[src/rtl/pep_mmacc_splitc_sxt_pkg.sv]
// Purpose     : shared widths, error bit positions and default sizes for the splitc sxt body buffer.
// Latency     : n/a (declarations only).
// Backpressure: n/a.
package pep_mmacc_splitc_sxt_pkg;
    localparam int TOTAL_PBS_NB        = 16;
    localparam int PID_W               = $clog2(TOTAL_PBS_NB);
    localparam int LWE_COEF_W          = 32;
    localparam int PID_FIFO_DEPTH_DFLT = 8;

    localparam int BORAM_ERR_W         = 2;
    localparam int BORAM_ERR_OVERWRITE = 0;  // body written over an unread body
    localparam int BORAM_ERR_PUSH_FULL = 1;  // PID pushed while the order queue is full

    typedef logic [PID_W-1:0]      pid_t;
    typedef logic [LWE_COEF_W-1:0] body_t;
endpackage

[src/rtl/fifo_element.sv]
// Purpose     : small generic synchronous FIFO, any depth, output taken straight from storage registers.
// Latency     : a word written at cycle t is presented at t+1.
// Backpressure: in_rdy low when full; out_dat forced to 0 while empty.
module fifo_element #(
    parameter int WIDTH = 8,
    parameter int DEPTH = 2
) (
    input  logic             clk,
    input  logic             s_rst_n,
    input  logic [WIDTH-1:0] in_dat,
    input  logic             in_vld,
    output logic             in_rdy,
    output logic [WIDTH-1:0] out_dat,
    output logic             out_vld,
    input  logic             out_rdy
);
    localparam int PTR_W = (DEPTH > 1) ? $clog2(DEPTH) : 1;
    localparam int CNT_W = $clog2(DEPTH + 1);

    logic [WIDTH-1:0] mem [DEPTH];
    logic [PTR_W-1:0] wr_ptr;
    logic [PTR_W-1:0] rd_ptr;
    logic [CNT_W-1:0] cnt;
    logic             push;
    logic             pop;

    assign in_rdy  = (cnt != CNT_W'(DEPTH));
    assign out_vld = (cnt != '0);
    assign out_dat = out_vld ? mem[rd_ptr] : '0;
    assign push    = in_vld & in_rdy;
    assign pop     = out_vld & out_rdy;

    // Storage: no reset needed, occupancy decides what is visible.
    always_ff @(posedge clk) begin
        if (push) mem[wr_ptr] <= in_dat;
    end

    // Pointers and occupancy, wrapping at DEPTH (need not be a power of 2).
    always_ff @(posedge clk) begin
        if (!s_rst_n) begin
            wr_ptr <= '0;
            rd_ptr <= '0;
            cnt    <= '0;
        end else begin
            if (push) wr_ptr <= (wr_ptr == PTR_W'(DEPTH - 1)) ? '0 : wr_ptr + 1'b1;
            if (pop)  rd_ptr <= (rd_ptr == PTR_W'(DEPTH - 1)) ? '0 : rd_ptr + 1'b1;
            cnt <= cnt + CNT_W'(push) - CNT_W'(pop);
        end
    end
endmodule

[src/rtl/pep_mmacc_splitc_sxt_body_pid_queue.sv]
// Purpose     : ordered PID queue giving the sample-extract command order to the body buffer.
// Latency     : a PID pushed at cycle t is at the head at t+1.
// Backpressure: in_rdy = !full; a push while full is simply not taken.
module pep_mmacc_splitc_sxt_body_pid_queue
    import pep_mmacc_splitc_sxt_pkg::*;
#(
    parameter int DEPTH = PID_FIFO_DEPTH_DFLT
) (
    input  logic             clk,
    input  logic             s_rst_n,
    input  logic             in_vld,
    output logic             in_rdy,
    input  logic [PID_W-1:0] in_pid,
    output logic             out_vld,
    input  logic             out_rdy,
    output logic [PID_W-1:0] out_pid
);
    localparam int PTR_W = $clog2(DEPTH);

    pid_t             mem [DEPTH];
    logic [PTR_W:0]   wr_ptr;
    logic [PTR_W:0]   rd_ptr;
    logic             full;
    logic             empty;

    // Extra MSB distinguishes full from empty when the index bits match.
    assign empty   = (wr_ptr == rd_ptr);
    assign full    = (wr_ptr[PTR_W] != rd_ptr[PTR_W]) &&
                     (wr_ptr[PTR_W-1:0] == rd_ptr[PTR_W-1:0]);
    assign in_rdy  = !full;
    assign out_vld = !empty;
    assign out_pid = mem[rd_ptr[PTR_W-1:0]];

    // PID storage.
    always_ff @(posedge clk) begin
        if (in_vld && !full) mem[wr_ptr[PTR_W-1:0]] <= in_pid;
    end

    // Read/write pointers, natural wrap modulo 2*DEPTH.
    always_ff @(posedge clk) begin
        if (!s_rst_n) begin
            wr_ptr <= '0;
            rd_ptr <= '0;
        end else begin
            if (in_vld && !full)   wr_ptr <= wr_ptr + 1'b1;
            if (out_rdy && !empty) rd_ptr <= rd_ptr + 1'b1;
        end
    end
endmodule

[src/rtl/pep_mmacc_splitc_sxt_body_buffer.sv]
// Purpose     : holds LWE bodies by PID and streams them to sxt in command (PID queue) order.
// Latency     : head ready with its body -> boram_sxt_data_vld after RAM_LATENCY+1 cycles.
// Backpressure: credit loop sized to the output FIFO; reads stall at zero credit, nothing dropped.
module pep_mmacc_splitc_sxt_body_buffer
    import pep_mmacc_splitc_sxt_pkg::*;
#(
    parameter int RAM_LATENCY    = 2,
    parameter int PID_FIFO_DEPTH = PID_FIFO_DEPTH_DFLT
) (
    input  logic                   clk,
    input  logic                   s_rst_n,
    input  logic                   ks_boram_wr_en,
    input  logic [PID_W-1:0]       ks_boram_wr_pid,
    input  logic [LWE_COEF_W-1:0]  ks_boram_wr_data,
    input  logic                   seq_boram_pid_vld,
    output logic                   seq_boram_pid_rdy,
    input  logic [PID_W-1:0]       seq_boram_pid,
    output logic [LWE_COEF_W-1:0]  boram_sxt_data,
    output logic                   boram_sxt_data_vld,
    input  logic                   boram_sxt_data_rdy,
    output logic [BORAM_ERR_W-1:0] boram_error,
    output logic                   boram_rif_wait_dur
);
    localparam int OFIFO_DEPTH = RAM_LATENCY + 1;
    localparam int CRED_W      = $clog2(OFIFO_DEPTH + 1);

    body_t                   ram [TOTAL_PBS_NB];
    logic [TOTAL_PBS_NB-1:0] avail;
    logic [TOTAL_PBS_NB-1:0] avail_nxt;
    logic [CRED_W-1:0]       credit;
    body_t                   rd_dat [RAM_LATENCY];
    logic [RAM_LATENCY-1:0]  rd_vld;
    logic                    head_vld;
    pid_t                    head_pid;
    logic                    issue;
    logic                    ofifo_in_rdy;
    logic                    ofifo_pop;
    logic [BORAM_ERR_W-1:0]  err_nxt;

    pep_mmacc_splitc_sxt_body_pid_queue #(
        .DEPTH   (PID_FIFO_DEPTH)
    ) u_pid_queue (
        .clk     (clk),
        .s_rst_n (s_rst_n),
        .in_vld  (seq_boram_pid_vld),
        .in_rdy  (seq_boram_pid_rdy),
        .in_pid  (seq_boram_pid),
        .out_vld (head_vld),
        .out_rdy (issue),
        .out_pid (head_pid)
    );

    // A slot freed by this cycle's delivery can be reused at once, keeping one body per cycle.
    assign ofifo_pop          = boram_sxt_data_vld & boram_sxt_data_rdy;
    assign issue              = head_vld & avail[head_pid] & ((credit != '0) | ofifo_pop);
    assign boram_rif_wait_dur = head_vld & !avail[head_pid];

    // Body RAM: read-first, so a same-cycle overwrite leaves the new body pending.
    always_ff @(posedge clk) begin
        if (ks_boram_wr_en) ram[ks_boram_wr_pid] <= ks_boram_wr_data;
        rd_dat[0] <= ram[head_pid];
        for (int i = 1; i < RAM_LATENCY; i++) rd_dat[i] <= rd_dat[i-1];
    end

    // Read-valid pipeline matching the RAM latency.
    always_ff @(posedge clk) begin
        if (!s_rst_n) begin
            rd_vld <= '0;
        end else begin
            rd_vld[0] <= issue;
            for (int i = 1; i < RAM_LATENCY; i++) rd_vld[i] <= rd_vld[i-1];
        end
    end

    // Availability: issue clears the head slot, a write sets its slot; set wins on collision.
    always_comb begin
        avail_nxt = avail;
        if (issue)          avail_nxt[head_pid]        = 1'b0;
        if (ks_boram_wr_en) avail_nxt[ks_boram_wr_pid] = 1'b1;
    end

    // Error pulses; an overwrite racing the read of that same slot is legitimate.
    always_comb begin
        err_nxt = '0;
        err_nxt[BORAM_ERR_OVERWRITE] = ks_boram_wr_en & avail[ks_boram_wr_pid] &
                                       !(issue && (head_pid == ks_boram_wr_pid));
        err_nxt[BORAM_ERR_PUSH_FULL] = seq_boram_pid_vld & !seq_boram_pid_rdy;
    end

    // Flags, credit and registered error outputs.
    always_ff @(posedge clk) begin
        if (!s_rst_n) begin
            avail       <= '0;
            credit      <= CRED_W'(OFIFO_DEPTH);
            boram_error <= '0;
        end else begin
            avail       <= avail_nxt;
            credit      <= credit - CRED_W'(issue) + CRED_W'(ofifo_pop);
            boram_error <= err_nxt;
        end
    end

    // Credit bounds reads in flight plus buffered bodies, so a returning read always fits.
    always_ff @(posedge clk) begin
        if (s_rst_n && rd_vld[RAM_LATENCY-1]) assert (ofifo_in_rdy);
    end

    fifo_element #(
        .WIDTH   (LWE_COEF_W),
        .DEPTH   (OFIFO_DEPTH)
    ) u_out_fifo (
        .clk     (clk),
        .s_rst_n (s_rst_n),
        .in_dat  (rd_dat[RAM_LATENCY-1]),
        .in_vld  (rd_vld[RAM_LATENCY-1]),
        .in_rdy  (ofifo_in_rdy),
        .out_dat (boram_sxt_data),
        .out_vld (boram_sxt_data_vld),
        .out_rdy (boram_sxt_data_rdy)
    );
endmodule

[config.mk]
export PLATFORM = ihp-sg13g2
export DESIGN_NAME = pep_mmacc_splitc_sxt_body_buffer
export DESIGN_NICKNAME = d
export VERILOG_FILES = /design/src/rtl/pep_mmacc_splitc_sxt_pkg.sv /design/src/rtl/fifo_element.sv /design/src/rtl/pep_mmacc_splitc_sxt_body_pid_queue.sv /design/src/rtl/pep_mmacc_splitc_sxt_body_buffer.sv
export SDC_FILE = /design/constraint.sdc
export NUM_CORES = 1
export LEC_CHECK = 0
export BUFFER_PORTS_ARGS = -buffer_cell sg13g2_buf_2
export CORE_MARGIN = 24
export CORE_UTILIZATION = 55
export CTS_CLUSTER_SIZE = 4
export DETAILED_ROUTE_END_ITERATION = 10
export GPL_ROUTABILITY_DRIVEN = 0
export PLACE_DENSITY = 0.75
export SLEW_MARGIN = 40
export SYNTH_ARGS = -nofsm -noshare
export SYNTH_HDL_FRONTEND = slang
export SYNTH_HIERARCHICAL = 1
export SYNTH_SLANG_ARGS = --single-unit
[constraint.sdc]
create_clock -name clk -period 6.3 [get_ports clk]
set_clock_uncertainty 0.2 [all_clocks]
set_input_delay 0.63 -clock clk [delete_from_list [all_inputs] [get_ports clk]]
set_output_delay 0.63 -clock clk [all_outputs]
set_load 0.02 [all_outputs]
==> impl_metrics.ini, run 1 <==
[status]
status = finished with violations
violations = fanout limit

[timing]
finalSetupViolCount = 0
period_share_pct = 55.7
whs_ps = 2.89
fmax_mhz = 285
final.setup.tns_ps = 0
tightestPinTransition_ps = 1130
slew_viol_final = 0
rsz0062_at_grt = false
drv_fanout = 1
slew_headroom_pct = 54.9
hold_viol_final = 0
min_period_ps = 3510

[cells_and_area]
fillers = 4232
syn2layout_area_growth_pct = 25.9
final_layout_size_suffix_gt1_share_pct = 10.6
regArea_um2 = 36500
final_cell_count_no_fill = 3224
nNetsFinal = 3264
multiInputGateArea_um2 = 21900
diodes = 0

[critical_path]
path_class = reg -> reg
startpoint_type = flip-flop
cp_max_fo = 8
cp.arrival_ps = 3600
worstPathRequired_ps = 6390
endpoint_kind = flip-flop

[job]
cap_violations = 0

[global_routing]
use_metal3_pct = 14.8
grt_use_metal2_pct = 24.3
grt-busiest-layer = Metal2
grt_pass1_vias = 21383
grtUsageTotal_pct = 9.56
grt_pass1_wl_um = 165000
antenna_found_initial = 0
use_metal4_pct = 0.0911
grt_max_degree = 17
grt.overflow.total = 0

[floorplan]
dieArea_um2 = 146000
tap_cells = 0
pin_count = 82
die_h_um = 383
row_count = 87
die_width_um = 383
coreArea_um2 = 110000
start_util_pct = 56.0

[synth]
yosys_warnings = 5
ys_top_cells_by_area = dfrbpq_1 (59%), mux2_1 (20%), mux4_1 (11%)
synth_top_area_share_pct = 59.3
netlist_top_cells_count = dfrbpq_1 (745), mux2_1 (679), mux4_1 (178)
ys_types = 38
yosysTopAreaCell = dfrbpq_1
ys_seq_area_share_pct = 59.3
netlist_instances = 2133
synth_area_per_cell_um2 = 28.9
ys_ff_latch = 745
ys.flop_type = dfrbpq_1
synthesis.area_um2 = 61600
yosysMostFrequentCell = dfrbpq_1

[placed_design]
place_inst = 2968
detailed_place_hpwl_um = 77500
port_buffers = 81

[clocking]
cts_tree = built
cts-htree-levels = 5
cts_sinks = 745
clk_pin_slew_ps = 20
holdBufCountCts = 13
cts_setup_buffers = 0
numCtsBuffers = 236
root_buffer = buf_16
max-clock-path-buffers = 4
clk_latency_ps = 410
cts_resized = 0

[detailed_routing]
drtIter0Drc = 835
wl_metal2_um = 60300
wl_metal3_um = 46500
wl_per_cell_um = 33.7
drcViolationCount = 0
via_count = 19627
firstDrtPassIters = 5
viasPerCell = 6.09
routed_wl_um = 109000
postRouteAntennaNets = 0
dr_wl_metal4_um = 1690

[power_and_ir_drop]
peakVddDrop_mv = 3.64
cellPowerDensity_nw_per_um2 = 221
p_leak_nw = 2760

[worst_hold_path]
min-delay-path-class = reg -> reg
-- worst paths after layout --
| check | slack [ps] | depth (start not counted) | to | from |
|---|---|---|---|---|
| max | 2790 | 9 | rd_dat[0][21] | flip-flop |
| min | 3 | 0 | rd_dat[0][63] | rd_dat[0][31] |
| max reg2reg | 2790 | 9 | rd_dat[0][21] | flip-flop |
| min reg2reg | 3 | 0 | rd_dat[0][63] | rd_dat[0][31] |
-- final cells by class --
class                   count  area share (%)
multi-input cells        1141            28.2
clock buffers             241            14.1
inverters                  16           0.136
tie cells                 745            6.98
repair buffers            334            3.47
flip-flops and latches    745            47.1
clock inverters             2          0.0164
-- critical path, stage by stage, from the launching register on --
cell	delay [ps]
dfrbpq_1	420
mux4_1	270
mux2_1	280
buf_2	280
buf_1	350
buf_1	290
buf_1	350
buf_1	420
mux4_1	330
mux4_1	190
-- per-stage QoR --
stage / cell area (um^2) / setup WS [ps] / total power [mW] / utilization (%)
detailed placement: 66400 / 2770 / 9.60 / 60.3
CTS: 77500 / 2790 / 17.1 / 70.5
global route: 77500 / 2640 / 17.5 / 70.5
global placement: 66300 / 2800 / 9.53 / 60.3
floorplan: 67000 / 3870 / 9.18 / -
finish: 77500 / 2790 / 17.1 / 70.5
-- registers in the layout, indices dropped and copies added (netlist names), named ones only --
register	count
u_out_fifo/rd_ptr	2
u_pid_queue/rd_ptr	4
ram	512
rd_vld	2
u_out_fifo/wr_ptr	2
u_out_fifo/cnt	2
rd_dat	64
u_out_fifo/mem	96
u_pid_queue/mem	32
avail	16
credit	2
u_pid_queue/wr_ptr	4
boram_error	2
-- cells in the final DEF (no fill, tap or decap) --
cell type      synthesis  final
xnor2_1                4      4
inv_2                  0      1
nand3b_1               4      4
nand2b_2               1      1
nor3_2                 1      1
buf_1                104    238
a221oi_1               2      2
xor2_1                 5      5
inv_1                 14     15
nand4_1                5      5
a21oi_1               25     25
and4_1                 4      4
nand2_1               12     12
inv_8                  1      1
inv_4                  1      1
nand2b_1              10     10
nand3_1                7      7
a22oi_1                1      1
and3_2                 1      1
dlygate4sd3_1          0     13
mux2_1               679    679
nor4_2                 3      4
nor4_1                10      9
tiehi                  3    745
mux4_1               178    178
or3_1                  6      6
nor3_1                47     47
buf_16                 6    241
or4_1                  3      3
a21oi_2                9      9
and3_1                 4      4
and2_1                 5      5
buf_2                 24     83
dfrbpq_1             745    745
a21o_1                 1      1
nor2_1                47     47
o21ai_1               29     29
nor2b_1               38     38
-- routing by layer --
layer | up-vias | share of wire, %
Metal5 | - | 0
Metal4 | 0 | 1.6
Metal3 | 274 | 43
Metal2 | 9283 | 56
Metal1 | 10070 | -
-- cells by family (layout without fill, tap and decap cells) --
| logic type | after synthesis | in the layout | synth area share (%) |
|---|---|---|---|
| other | 3 | 745 | 0.0354 |
| DFF | 745 | 745 | 59.3 |
| and+or+nand+nor | 208 | 208 | 3.17 |
| xor gates and xnor gates | 9 | 9 | 0.212 |
| muxes | 857 | 857 | 31.0 |
| AOI/OAI and AO/OA | 67 | 67 | 1.09 |
| buffers and inverters | 244 | 593 | 5.20 |
-- where the power goes --
| group | switching, mW | internal (mW) | total [mW] |
|---|---|---|---|
| registers | 0.398 | 7.71 | 8.11 |
| logic | 0.536 | 0.973 | 1.51 |
| clock network | 1.94 | 5.54 | 7.48 |
Note: power is estimated with default switching activity, not from simulation.
==> run 2, diff against run 1 <==
clock period = 3.65 ns   (was 6.3 ns; I/O delays follow)
==> run 2 against run 1 <==
  * The flow finishes with violations (hold timing, fanout limit)
  * Core utilization grew 0.80 points
  * Critical path depth is 2 lower
  * Count of clock-buffer cells in the layout unchanged
  * Highest routed layer unchanged
==> impl_metrics.ini, run 2 (same netlist as run 1, synthesis figures left out) <==
[floorplan]
coreArea_um2 = 110000
die_h_um = 383
row_count = 87
pin_count = 82
dieArea_um2 = 146000
tap_cells = 0
start_util_pct = 56.0
die_width_um = 383

[clocking]
cts_tree = built
numCtsBuffers = 236
cts_sinks = 745
cts_setup_buffers = 0
clk_pin_slew_ps = 20
clk_latency_ps = 410
root_buffer = buf_16
cts_resized = 0
cts-htree-levels = 5
max-clock-path-buffers = 4

[detailed_routing]
via_count = 19880
postRouteAntennaNets = 0
wl_per_cell_um = 33.8
viasPerCell = 6.04
firstDrtPassIters = 4
drcViolationCount = 0
routed_wl_um = 111000
drtIter0Drc = 857

[critical_path]
endpoint_kind = output port
reg2reg_slack_ps = 720
rr_worst_depth = 10
cp.arrival_ps = 2560
path_class = reg -> out
startpoint_type = flip-flop
cp_max_fo = 8
worstPathRequired_ps = 3080
regToRegEndpoint = rd_dat[0][8]

[timing]
whs_ps = -2.69
final.setup.tns_ps = 0
drv_fanout = 1
slew_headroom_pct = 50.8
hold_viol_final = 1
min_period_ps = 3130
slew_viol_final = 0
rsz0062_at_grt = false
tightestPinTransition_ps = 1230
fmax_mhz = 320
period_share_pct = 85.7
finalSetupViolCount = 0

[global_routing]
grt_pass1_vias = 21774
grt.overflow.total = 0
antenna_found_initial = 0
grtUsageTotal_pct = 9.76
grt_pass1_wl_um = 168000
grt_max_degree = 17

[cells_and_area]
syn2layout_area_growth_pct = 27.3
largestRegisters = ram: 512 flops, u_out_fifo/mem: 96 flops, rd_dat: 64 flops
nNetsFinal = 3329
final_layout_size_suffix_gt1_share_pct = 11.4
final_cell_mix = dfrbpq_1 (745), tiehi (745), mux2_1 (679), buf_16 (241), buf_1 (236)
largest-register = ram
diodes = 0
largest_reg_flops = 512

[placed_design]
detailed_place_hpwl_um = 78300
port_buffers = 81

[job]
cap_violations = 0

[worst_hold_path]
holdCritStartpoint = rd_dat[0][16]
whs_endpoint = rd_dat[0][48]
hold-path-cell-count = 0
min-delay-path-class = reg -> reg

[power_and_ir_drop]
p_leak_nw = 2720
cellPowerDensity_nw_per_um2 = 377
totalPowerFinal_mw = 29.6
peakVddDrop_mv = 5.68

[status]
status = finished with violations
violations = hold timing, fanout limit
run 2: changes by cell type in the layout (fill, tap and decap cells not counted):
cell           delta
dlygate4sd3_1    +33
nor4_2            -1
buf_8             +1
nor4_1            +1
buf_1             -2
buf_2            +24
buf_4             +9
run 2: worst max-delay path by stage:
stage	start	end	cells past startpoint
after floorplan	flip-flop	u_pid_queue/rd_ptr[3]	13
after global placement	flip-flop	rd_dat[0][9]	10
after detailed placement	flip-flop	rd_dat[0][9]	10
after CTS	flip-flop	boram_rif_wait_dur	7
after global routing	flip-flop	boram_rif_wait_dur	7
final	flip-flop	boram_rif_wait_dur	7
run 2: repair_timing:
item | in CTS | in global routing
endpoints found under the hold margin | 121 | 1
endpoints found under the setup margin | 0 | 0
hold buffers | 45 | 1
run 2: through the flow:
| step | worst slack (ps) | hold WS [ps] | util (%) | std cells | area [um^2] |
|---|---|---|---|---|---|
| detailed placement | 761 | -13.3 | 60.6 | 3000 | 66700 |
| floorplan | 1240 | -16.4 | - | 2875 | 67000 |
| CTS | 473 | 0.0374 | 71.2 | 3288 | 78400 |
| global route | 307 | 3.37 | 71.3 | 3289 | 78400 |
| global placement | 778 | -14.9 | 60.6 | 3000 | 66700 |
| finish | 523 | -2.69 | 71.3 | 3289 | 78400 |
run 2: cell type report:
type / instances / area, um^2
inverters: 16 / 105
tie cells: 745 / 5410
clock inverters: 2 / 12.7
flip-flops and latches: 745 / 36500
fillers: 4148 / 31600
multi-input cells: 1141 / 21900
repair buffers: 399 / 3590
clock buffers: 241 / 10900
run 2: worst max-delay path: stages, from the launching register on:
cell and delay, ps:
dfrbpq_1 430, mux4_1 270, mux2_1 280, buf_1 340
mux4_1 220, mux4_1 290, nor2_1 170, buf_2 150
run 2: layer usage:
| layer | part of all wire [%] | track usage [%] | up-vias | routed length, um |
|---|---|---|---|---|
| Metal2 | 55 | 24.3 | 9397 | 61200 |
| Metal3 | 43 | 15.5 | 271 | 48200 |
| Metal5 | 0 | 0 | - | 0 |
| Metal1 | - | - | 10212 | - |
| Metal4 | 1.5 | 0.0370 | 0 | 1710 |
run 2: power breakdown:
group          switching, mW  internal [mW]
registers              0.726           13.3
logic                  0.896           1.68
clock network           3.37           9.56
==> run 3, diff against run 2 <==
SYNTH_HIERARCHICAL = not set   (was 1)
==> run 3 against run 2 <==
  * The run still ends with hold timing, fanout limit unresolved
  * Hold slack lost 1.6 ps
  * First-iteration DRC count grew 5.1%
  * Via count grew 2.0%
  * Critical path depth grew 1
  * Synthesized area shrank 0.89%
  * Setup slack lost 23 ps
  * Clock power is essentially flat
  * Routed wire length grew 2.3%
  * Global-route usage grew 0.45 points
  * Critical endpoint unchanged
  * Largest power group unchanged
==> impl_metrics.ini, run 3 <==
[synth]
synthesis.area_um2 = 61000
yosys_warnings = 1
ys_top_cells_by_area = dfrbpq_1 (60%), mux2_1 (19%), mux4_1 (11%)
synth_area_per_cell_um2 = 27.1
yosysTopAreaCell = dfrbpq_1
ys_seq_area_share_pct = 59.8
yosysMostFrequentCell = dfrbpq_1
netlist_instances = 2249
netlist_top_cells_count = dfrbpq_1 (745), mux2_1 (646), mux4_1 (176)
synth_top_area_share_pct = 59.8
ys_ff_latch = 745
ys_types = 34
ys.flop_type = dfrbpq_1

[floorplan]
start_util_pct = 55.8
pin_count = 82
dieArea_um2 = 145000
tap_cells = 0
row_count = 87
coreArea_um2 = 109000
die_h_um = 381
die_width_um = 381

[status]
status = finished with violations
violations = hold timing, fanout limit

[placed_design]
detailed_place_hpwl_um = 78400
place_inst = 3075
dpl_cell_area_um2 = 66800
port_buffers = 81
place_ws_ps = 831

[detailed_routing]
routed_wl_um = 114000
drtIter0Drc = 901
viasPerCell = 6.03
postRouteAntennaNets = 0
wl_per_cell_um = 33.8
via_count = 20287
drcViolationCount = 0
firstDrtPassIters = 5

[timing]
tightestPinTransition_ps = 1130
fmax_mhz = 317
rsz0062_at_grt = false
slew_viol_final = 0
finalSetupViolCount = 0
period_share_pct = 86.3
hold_viol_final = 2
whs_ps = -4.31
drv_fanout = 1
final.setup.tns_ps = 0
worst_slack_ps = 500
slew_headroom_pct = 54.7
min_period_ps = 3150

[critical_path]
cp_max_fo = 8
cp.arrival_ps = 2580
path_class = reg -> out
cp_num_buf_inv = 2
worstPathRequired_ps = 3080
crit_chain = buf_1 -> mux4_1 -> mux2_1 -> mux4_1 -> a22oi_1 -> nand2_2 -> nor2b_1 -> buf_2
cp_slowest_stage_delay_ps = 320
path_common_cell = mux4_1
cpLargestDelayFamily = multiplexers
endpoint_kind = output port
critPathSlowestCell = a22oi_1
startpoint_type = flip-flop

[cells_and_area]
final_cell_count_no_fill = 3365
largest-register = ram
fillers = 4069
largestRegisters = ram: 512 flops, u_out_fifo.mem: 96 flops, rd_dat: 64 flops
syn2layout_area_growth_pct = 28.6
nNetsFinal = 3404
final_layout_size_suffix_gt1_share_pct = 10.1
final_core_util_pct = 71.7
largest_reg_flops = 512
final_cell_mix = dfrbpq_1 (745), tiehi (745), mux2_1 (646), buf_1 (243), buf_16 (241)
design_area_um2 = 78500

[power_and_ir_drop]
p_leak_nw = 2680
peakVddDrop_mv = 4.39
totalPowerFinal_mw = 29.7
cellPowerDensity_nw_per_um2 = 379

[job]
cap_violations = 0

[clocking]
cts_sinks = 745
root_buffer = buf_16
max-clock-path-buffers = 4
clk_latency_ps = 410
clk_pin_slew_ps = 20
cts_resized = 0
cts_setup_buffers = 0
numCtsBuffers = 236
cts-htree-levels = 5
cts_tree = built

[worst_hold_path]
min-delay-path-class = reg -> reg

[global_routing]
grt_pass1_wl_um = 171000
grt_pass1_vias = 22200
grt_max_degree = 17
grtUsageTotal_pct = 10.2
grt.overflow.total = 0
antenna_found_initial = 0
==> run 3: cell count changes after synthesis, sizes merged, moves of 24 or more <==
cell,previous run,this run
a21oi,34,81
nand2,12,57
inv,16,49
mux2,679,646
a221oi,2,32
nand2b,11,41
buf,228,253
nor2b,38,13
o21ai,29,5
==> run 3: final timing paths <==
check                           depth (start not counted)  slack, ps          from                 end
worst max register to register                          7        910     flip-flop        rd_dat[0][6]
worst min register to register                          0         -4  rd_dat[0][9]       rd_dat[0][41]
worst min-delay path                                    0         -4  rd_dat[0][9]       rd_dat[0][41]
worst max-delay path                                    8        500     flip-flop  boram_rif_wait_dur
==> run 3: logic make-up (layout without fill, tap and decap cells) <==
| family | count (synthesis) | count (layout) | share of synthesized area (%) |
|---|---|---|---|
| AO/OA/AOI/OAI | 121 | 121 | 2.10 |
| AND/OR/NAND/NOR | 245 | 245 | 3.41 |
| multiplexers | 822 | 822 | 30.2 |
| XOR/XNOR | 13 | 13 | 0.309 |
| other | 1 | 746 | 0.0119 |
| buffers and inverters | 302 | 673 | 4.17 |
| flip-flops | 745 | 745 | 59.8 |
==> run 3: where the power goes <==
group          total (mW)  switching, mW  internal (mW)
registers            14.1          0.755           13.3
logic                2.70          0.958           1.75
clock network        12.9           3.38           9.56
==> run 3: area by class of cell <==
type	instances	area [um^2]	share of cell area (%)
flip-flops and latches	745	36500	46.5
multi-input cells	1201	22000	28.0
clock buffers	241	10900	13.9
tie cells	745	5410	6.89
repair buffers	381	3350	4.28
inverters	49	267	0.340
clock inverters	2	12.7	0.0162
diodes	1	5.44	0.00694
==> run 3: routing by layer <==
layer	wire (um)	global-route usage, %	vias up
Metal5	13	0	-
Metal4	2250	0.259	5
Metal3	49500	16.0	324
Metal1	-	-	10413
Metal2	62000	25.4	9545
==> run 3: what timing repair did <==
action / 4_1_cts / 5_1_grt
hold endpoints to repair: 125 / 0
setup endpoints to repair: 0 / 0
hold buffers: 46 / 0
==> run 3: worst reg2reg max path, stage by stage (launching register included) <==
cell and delay, ps:
dfrbpq_1 220, buf_1 260, mux4_1 320, a21oi_1 390
buf_2 310, buf_1 380, mux4_1 330, mux4_1 200
